==> src/rtl/result_checker_popcount.sv <==
// rtl/result_checker_popcount.sv - combinational count of set bits in one word
//
// Ports:
//   data  : word whose set bits are counted
//   count : number of bits set in data
module popcount #(
    parameter int DataWL = 16,
    parameter int CntWL  = $clog2(DataWL + 1)
) (
    input  logic [DataWL-1:0] data,
    output logic [CntWL-1:0]  count
);

    always_comb begin
        count = '0;
        for (int i = 0; i < DataWL; i++) begin
            count = count + CntWL'(data[i]);
        end
    end

endmodule

==> config.mk <==
export PLATFORM = ihp-sg13g2
export DESIGN_NAME = popcount
export DESIGN_NICKNAME = d
export VERILOG_FILES = /design/src/rtl/result_checker_popcount.sv
export SDC_FILE = /design/constraint.sdc
export NUM_CORES = 1
export LEC_CHECK = 0
export BUFFER_PORTS_ARGS = -buffer_cell sg13g2_buf_1
export CORE_AREA = 20 20 83 86
export DETAILED_ROUTE_END_ITERATION = 12
export DIE_AREA = 0 0 103 106
export SYNTH_ARGS = -nofsm -noshare
export SYNTH_HDL_FRONTEND = slang
export SYNTH_SLANG_ARGS = --single-unit
==> constraint.sdc <==
create_clock -name vclk -period 10
set_input_delay 3 -clock vclk [all_inputs]
set_output_delay 3 -clock vclk [all_outputs]
set_load 0.01 [all_outputs]
==> flow_summary.yaml, run 1 <==
die:
  die_w_microns: 103
  pin_count: 21
  nWellTaps: 0
  die_y_microns: 106
  dieArea_sq_um: 10900
  fp.coreArea_sq_um: 3770
  rows: 16
  start_util: 0.310
synthesis:
  yosysWarningCount: 0
  synth_nets: 130
  synthDistinctLibCells: 25
  synth_seq_area_share: 0
  syn-cell-area_sq_um: 1170
  synth_area_per_cell_sq_um: 10.2
  syn_inst: 114
sta:
  worstMarginPinSlew_ns: 0.285
  drv_slew: 0
  slew_headroom: 0.886
  drv_fanout: 0
  min_period_over_period: 0.775
  setup-violations-final: 0
  rsz0062_at_grt: "no"
  fmax_mhz: 129
  setup_tns_ns: 0
  period_minus_slack_ns: 7.75
  hold_viol_final: 0
critical_path:
  worst_path_largest_cell_delay_ns: 0.26
  worst-path-buf-inv: 2
  crit_start: "data[3]"
  cp_top_family: "XOR/XNOR gates"
  critical_path_required_ns: 7.00
  cp_max_fo: 7
  start_kind: "input pin"
  crit_path_end_kind: "output port"
  crit_type: "input pin to output port"
  crit_slowest_cell: "a221oi_1"
  crit_chain: "buf_1 -> xnor2_1 -> xnor2_1 -> xnor2_1 -> xnor2_1 -> xnor2_1 -> nor2_1 -> nor2b_1 -> a221oi_1 -> mux2_1 -> buf_1"
  cp_common_cell: "xnor2_1"
  arrival_ns: 4.75
min_path:
  hp-class: "input pin to output port"
  min_from: "data[6]"
cells_and_area:
  area_delta_synth_final_pct: 13.0
  regArea_sq_um: 0
  final_common_cell: "buf_1"
  finish.utilization: 0.350
  final_cell_mix: "buf_1, xnor2_1, nand2_1"
  seq_cells: 0
  nNetsFinal: 153
  multi_input_area_sq_um: 1160
  antenna_cells: 0
  fill_cells: 273
  drive_gt1_frac: 0.0148
  n_clock_buffer: 0
global_route:
  grt_pass1_vias: 780
  overflow: 0
  antenna_found_initial: 0
  grt_first_pass_wirelength_mm: 4.35
  gr-usage-all-layers: 0.0325
  grt_max_degree: 9
job:
  max-cap-violations: 0
pwr:
  comb_power_share: 0.998
  swShare: 0.577
  power_frac_seq: 0
  pg_seq_uw: 0
  p_sw_uw: 33.9
  maxPowerGroup: "combinational cells"
  intPower_uw: 24.7
  ir_drop_mv: 0.171
  p_leak_uw: 0.154
  power_combinational_uw: 58.7
  p_per_area_nw_per_um2: 44.5
detailed_routing:
  wl_metal3_mm: 1.05
  viasPerCell: 6.15
  dr.pass1.iters: 4
  drtAntennaViolNets: 0
  drt_iter0_markers: 102
  vias: 830
  drt_drc_violations_left: 0
  totalWireLength_mm: 2.61
  wl_per_cell_microns: 19.3
  drt-metal2-wl_mm: 1.49
  metal4_wirelength_microns: 67
clock_network:
  cts_hold_buffers: 0
  cts.repair.resized: 0
  post-cts-setup-buffers: 0
placement:
  dp_hpwl_mm: 2.30
  port_buffers: 21
  gp_congestion: 0.507
status:
  status: "complete, no violations"
==> per-stage QoR <==
stage / setup slack, ns / cell area [sq um] / hold slack [ns] / power [uW] / instances
after floorplan: 2.66 / 1170 / 6.15 / 41.9 / 114
final: 2.25 / 1320 / 6.32 / 58.8 / 135
after CTS: 2.27 / 1320 / 6.32 / 58.8 / 135
after global routing: 1.99 / 1320 / 6.35 / 64.6 / 135
after detailed placement: 2.27 / 1320 / 6.32 / 58.8 / 135
after global placement: 2.34 / 1320 / 6.33 / 57.6 / 135
==> routing by layer <==
layer | vias to the layer above | GRT usage | share of wire
Metal1 | 450 | - | -
Metal2 | 357 | 0.0910 | 0.57
Metal3 | 23 | 0.0458 | 0.40
Metal4 | 0 | 0 | 0.026
Metal5 | - | 0 | 0
==> cell families (layout without fill, tap and decap cells) <==
family / Yosys count / after routing / synth area share
simple gates: 58 / 58 / 0.449
compound gates: 35 / 35 / 0.303
xor+xnor: 18 / 18 / 0.224
buf+inv: 2 / 23 / 0.00932
mux: 1 / 1 / 0.0155
==> final timing paths <==
kind        to  slack [ns]  depth (start not counted)
min   count[0]        6.32                          4
max   count[3]        2.25                         11
==> cells in the mapped netlist (3+ instances only) <==
master / instances / area share
xnor2_1: 16 / 0.20
nand2_1: 14 / 0.087
a21oi_1: 13 / 0.10
nor2_1: 13 / 0.081
o21ai_1: 13 / 0.10
and2_1: 5 / 0.039
nor4_1: 4 / 0.037
or2_1: 4 / 0.031
or3_1: 4 / 0.043
a21o_1: 3 / 0.033
a221oi_1: 3 / 0.037
and3_1: 3 / 0.033
nand3_1: 3 / 0.023
==> power groups by stage <==
stage                     registers (uW)  clock network (uW)  logic, uW
after global routing                   0                   0       64.6
after CTS                              0                   0       58.8
after detailed placement               0                   0       58.8
after global placement                 0                   0       57.6
after floorplan                        0                   0       41.9
==> worst min-delay path: stages <==
cell     delay (ns)
buf_1          0.09
xnor2_1        0.09
xnor2_1        0.06
buf_1          0.09
==> final cells by class <==
class,instances,area share
multi-input combinational,112,0.876
timing repair buffer,21,0.115
inverter,2,0.00824
No activity file was read; power rests on OpenSTA's default activity.
==> inputs of run 2 (changes only) <==
==> constraint.sdc (replaced) <==
create_clock -name vclk -period 7.9
set_input_delay 2.37 -clock vclk [all_inputs]
set_output_delay 2.37 -clock vclk [all_outputs]
set_load 0.01 [all_outputs]
==> run 2 against run 1 <==
Sequential share of layout area unchanged; flip-flop and latch count stayed put; clock-buffer cell count did not move; die area is the same; routed wire length decreased by 0.11%; cell area stayed put; critical path depth unchanged; combinational power increased by 26%; critical endpoint unchanged; highest routed layer unchanged.
==> flow_summary.yaml, run 2 (synthesis results as in run 1) <==
pwr:
  pg_seq_uw: 0
  p_sw_uw: 42.9
  power_combinational_uw: 74.2
  swShare: 0.577
  power_uw: 74.3
  maxPowerGroup: "combinational cells"
  comb_power_share: 0.998
  ir_drop_mv: 0.231
  intPower_uw: 31.3
  power_frac_seq: 0
  p_per_area_nw_per_um2: 56.3
  p_leak_uw: 0.155
cells_and_area:
  finish.utilization: 0.350
  drive_gt1_frac: 0.0148
  regArea_sq_um: 0
  seq_cells: 0
  area_delta_synth_final_pct: 13.0
  antenna_cells: 0
  n_clock_buffer: 0
  final_cell_mix: "buf_1, xnor2_1, nand2_1"
  final_design_area_no_fill_sq_um: 1320
  final_common_cell: "buf_1"
  nNetsFinal: 153
detailed_routing:
  drt-metal2-wl_mm: 1.49
  metal4_wirelength_microns: 62
  drt_iter0_markers: 57
  drtAntennaViolNets: 0
  drt_drc_violations_left: 0
  wl_per_cell_microns: 19.3
  wl_metal3_mm: 1.05
  viasPerCell: 5.98
  totalWireLength_mm: 2.61
  dr.pass1.iters: 4
  vias: 807
placement:
  place_area_sq_um: 1320
  dp_hpwl_mm: 2.33
  port_buffers: 21
  gp_congestion: 0.507
die:
  pin_count: 21
  rows: 16
  start_util: 0.310
  dieArea_sq_um: 10900
  nWellTaps: 0
  die_w_microns: 103
  fp.coreArea_sq_um: 3770
  die_y_microns: 106
critical_path:
  crit_type: "input pin to output port"
  cp_max_fo: 7
  arrival_ns: 4.10
  crit_chain: "buf_1 -> xnor2_1 -> xnor2_1 -> xnor2_1 -> xnor2_1 -> xnor2_1 -> nor2_1 -> nor2b_1 -> a221oi_1 -> mux2_1 -> buf_1"
  worst_path_largest_cell_delay_ns: 0.25
  crit_slowest_cell: "a221oi_1"
  start_kind: "input pin"
  cp_common_cell: "xnor2_1"
  worst-path-buf-inv: 2
  crit_path_end_kind: "output port"
  cp_top_family: "XOR/XNOR gates"
  critical_path_required_ns: 5.53
sta:
  setup-violations-final: 0
  period_minus_slack_ns: 6.47
  worstMarginPinSlew_ns: 0.275
  hold_viol_final: 0
  min_period_over_period: 0.819
  slew_headroom: 0.890
  drv_fanout: 0
  setup_tns_ns: 0
  fmax_mhz: 155
  rsz0062_at_grt: "no"
  drv_slew: 0
global_route:
  gr-usage-all-layers: 0.0321
  antenna_found_initial: 0
  grt_max_degree: 9
  grt_pass1_vias: 808
  grt_first_pass_wirelength_mm: 4.32
  overflow: 0
min_path:
  hp-class: "input pin to output port"
clock_network:
  cts_hold_buffers: 0
  cts.repair.resized: 0
  post-cts-setup-buffers: 0
job:
  max-cap-violations: 0
status:
  status: "complete, no violations"
[run 2: cell counts in the layout (fill, tap and decap cells not counted)]
No cell type changed its count.
[run 2: worst min-delay path: stages]
cell     delay (ns)
buf_1          0.08
xnor2_1        0.08
xnor2_1        0.06
buf_1          0.09
[run 2: power by group through the flow]
stage	Clock, uW	Combinational, uW	Sequential, uW
2_1_floorplan	0	53.1	0
3_3_place_gp	0	72.9	0
3_5_place_dp	0	74.5	0
4_1_cts	0	74.6	0
5_1_grt	0	82.3	0
[run 2: area by class of cell]
| type | count | area [sq um] |
|---|---|---|
| fillers | 270 | 2450 |
| inverters | 2 | 10.9 |
| multi-input cells | 112 | 1160 |
| repair buffers | 21 | 152 |
[run 2: through the flow]
stage,setup slack [ns],hold slack [ns],std cells
after global placement,1.50,5.07,135
after floorplan,1.82,4.89,114
after CTS,1.42,5.06,135
after detailed placement,1.43,5.06,135
after global routing,1.17,5.08,135
final,1.43,5.05,135
[run 2: worst paths after layout]
check,start,to,slack (ns),cells after the start
hold / removal,data[6],count[0],5.05,4
setup / recovery,data[3],count[3],1.43,11
[run 2: metal layers]
layer   GRT usage  share of wire
Metal2     0.0869           0.57
Metal5          0              0
Metal4          0          0.024
Metal3     0.0474           0.40
==> inputs of run 3 (changes only) <==
==> constraint.sdc (replaced) <==
create_clock -name vclk -period 5.8
set_input_delay 1.74 -clock vclk [all_inputs]
set_output_delay 1.74 -clock vclk [all_outputs]
set_load 0.01 [all_outputs]
==> run 3 against run 2 <==
Cell count stayed put; largest power group unchanged; via count increased by 2.1%; setup slack lost 0.85 ns; largest cell class unchanged; critical path type unchanged; non-clock buffer count did not move; utilization is the same; flip-flop and latch count unchanged; cell area did not move; clock-buffer cell count stayed put; worst hold slack got worse by 1.3 ns; critical path depth unchanged.
==> flow_summary.yaml, run 3 (synthesis results as in run 1) <==
cells_and_area:
  final_cell_mix: "buf_1, xnor2_1, nand2_1"
  n_clock_buffer: 0
  fill_cells: 266
  seq_cells: 0
  area_delta_synth_final_pct: 13.0
  antenna_cells: 0
  final_common_cell: "buf_1"
  regArea_sq_um: 0
  nNetsFinal: 153
  final_design_area_no_fill_sq_um: 1320
  drive_gt1_frac: 0.0148
global_route:
  grt_pass1_vias: 799
  gr-usage-all-layers: 0.0311
  grt_max_degree: 9
  antenna_found_initial: 0
  grt_first_pass_wirelength_mm: 4.17
  overflow: 0
critical_path:
  worst-path-buf-inv: 2
  start_kind: "input pin"
  arrival_ns: 3.47
  cp_max_fo: 7
  critical_path_required_ns: 4.06
  crit_slowest_cell: "a221oi_1"
  crit_type: "input pin to output port"
  worst_path_largest_cell_delay_ns: 0.26
  cp_top_family: "XOR/XNOR gates"
  crit_path_end_kind: "output port"
  crit_chain: "buf_1 -> xnor2_1 -> xnor2_1 -> xnor2_1 -> xnor2_1 -> xnor2_1 -> nor2_1 -> nor2b_1 -> a221oi_1 -> mux2_1 -> buf_1"
  cp_common_cell: "xnor2_1"
detailed_routing:
  drt_iter0_markers: 103
  viasPerCell: 6.10
  wl_metal3_mm: 1.03
  metal4_wirelength_microns: 111
  vias: 824
  drtAntennaViolNets: 0
  wl_per_cell_microns: 18.7
  drt_drc_violations_left: 0
  totalWireLength_mm: 2.53
  dr.pass1.iters: 4
  drt-metal2-wl_mm: 1.39
die:
  rows: 16
  dieArea_sq_um: 10900
  die_w_microns: 103
  die_y_microns: 106
  start_util: 0.310
  nWellTaps: 0
  pin_count: 21
  fp.coreArea_sq_um: 3770
pwr:
  maxPowerGroup: "combinational cells"
  power_frac_seq: 0
  comb_power_share: 0.999
  intPower_uw: 42.6
  p_leak_uw: 0.156
  pg_seq_uw: 0
  swShare: 0.576
  p_sw_uw: 58.3
  power_combinational_uw: 101
  p_per_area_nw_per_um2: 76.5
  power_uw: 101
  ir_drop_mv: 0.371
sta:
  drv_slew: 0
  worstMarginPinSlew_ns: 0.283
  rsz0062_at_grt: "no"
  hold_viol_final: 0
  period_minus_slack_ns: 5.21
  setup-violations-final: 0
  min_period_over_period: 0.899
  setup_tns_ns: 0
  slew_headroom: 0.887
  drv_fanout: 0
  fmax_mhz: 192
status:
  status: "complete, no violations"
min_path:
  hold_end: "count[0]"
  min_path_cells: 4
  hp-class: "input pin to output port"
  min_from: "data[6]"
job:
  max-cap-violations: 0
clock_network:
  cts.repair.resized: 0
  post-cts-setup-buffers: 0
  cts_hold_buffers: 0
placement:
  port_buffers: 21
  dp_hpwl_mm: 2.29
  gp_congestion: 0.507
  place_area_sq_um: 1320
run 3: area by class of cell:
cell class / instances / area, sq um / area share
multi-input cells: 112 / 1160 / 0.876
inverters: 2 / 10.9 / 0.00824
repair buffers: 21 / 152 / 0.115
run 3: metrics by stage:
stage | util | setup slack [ns] | hold slack (ns) | instances
final | 0.350 | 0.585 | 3.80 | 135
after global routing | 0.350 | 0.324 | 3.83 | 135
after detailed placement | 0.350 | 0.598 | 3.81 | 135
after floorplan | - | 0.981 | 3.63 | 114
after global placement | 0.350 | 0.657 | 3.81 | 135
after CTS | 0.350 | 0.595 | 3.81 | 135
run 3: power groups by stage:
| stage | logic (uW) | registers [uW] | clock network, uW |
|---|---|---|---|
| floorplan | 72.3 | 0 | 0 |
| global placement | 99.2 | 0 | 0 |
| detailed placement | 101 | 0 | 0 |
| CTS | 101 | 0 | 0 |
| global route | 112 | 0 | 0 |
run 3: how the worst max path moves through the flow:
stage                       start       end  slack, ns  cells past startpoint
after floorplan           data[7]  count[3]       0.98                      9
after global placement    data[7]  count[3]       0.66                     11
after detailed placement  data[3]  count[3]       0.60                     11
after CTS                 data[3]  count[3]       0.60                     11
after global routing      data[3]  count[4]       0.32                     11
final                     data[3]  count[3]       0.59                     11
run 3: per-layer routing:
| metal | vias to the layer above | share of wire | track usage |
|---|---|---|---|
| Metal5 | - | 0 | 0 |
| Metal4 | 0 | 0.044 | 0 |
| Metal3 | 26 | 0.41 | 0.0444 |
| Metal2 | 347 | 0.55 | 0.0864 |
| Metal1 | 451 | - | - |
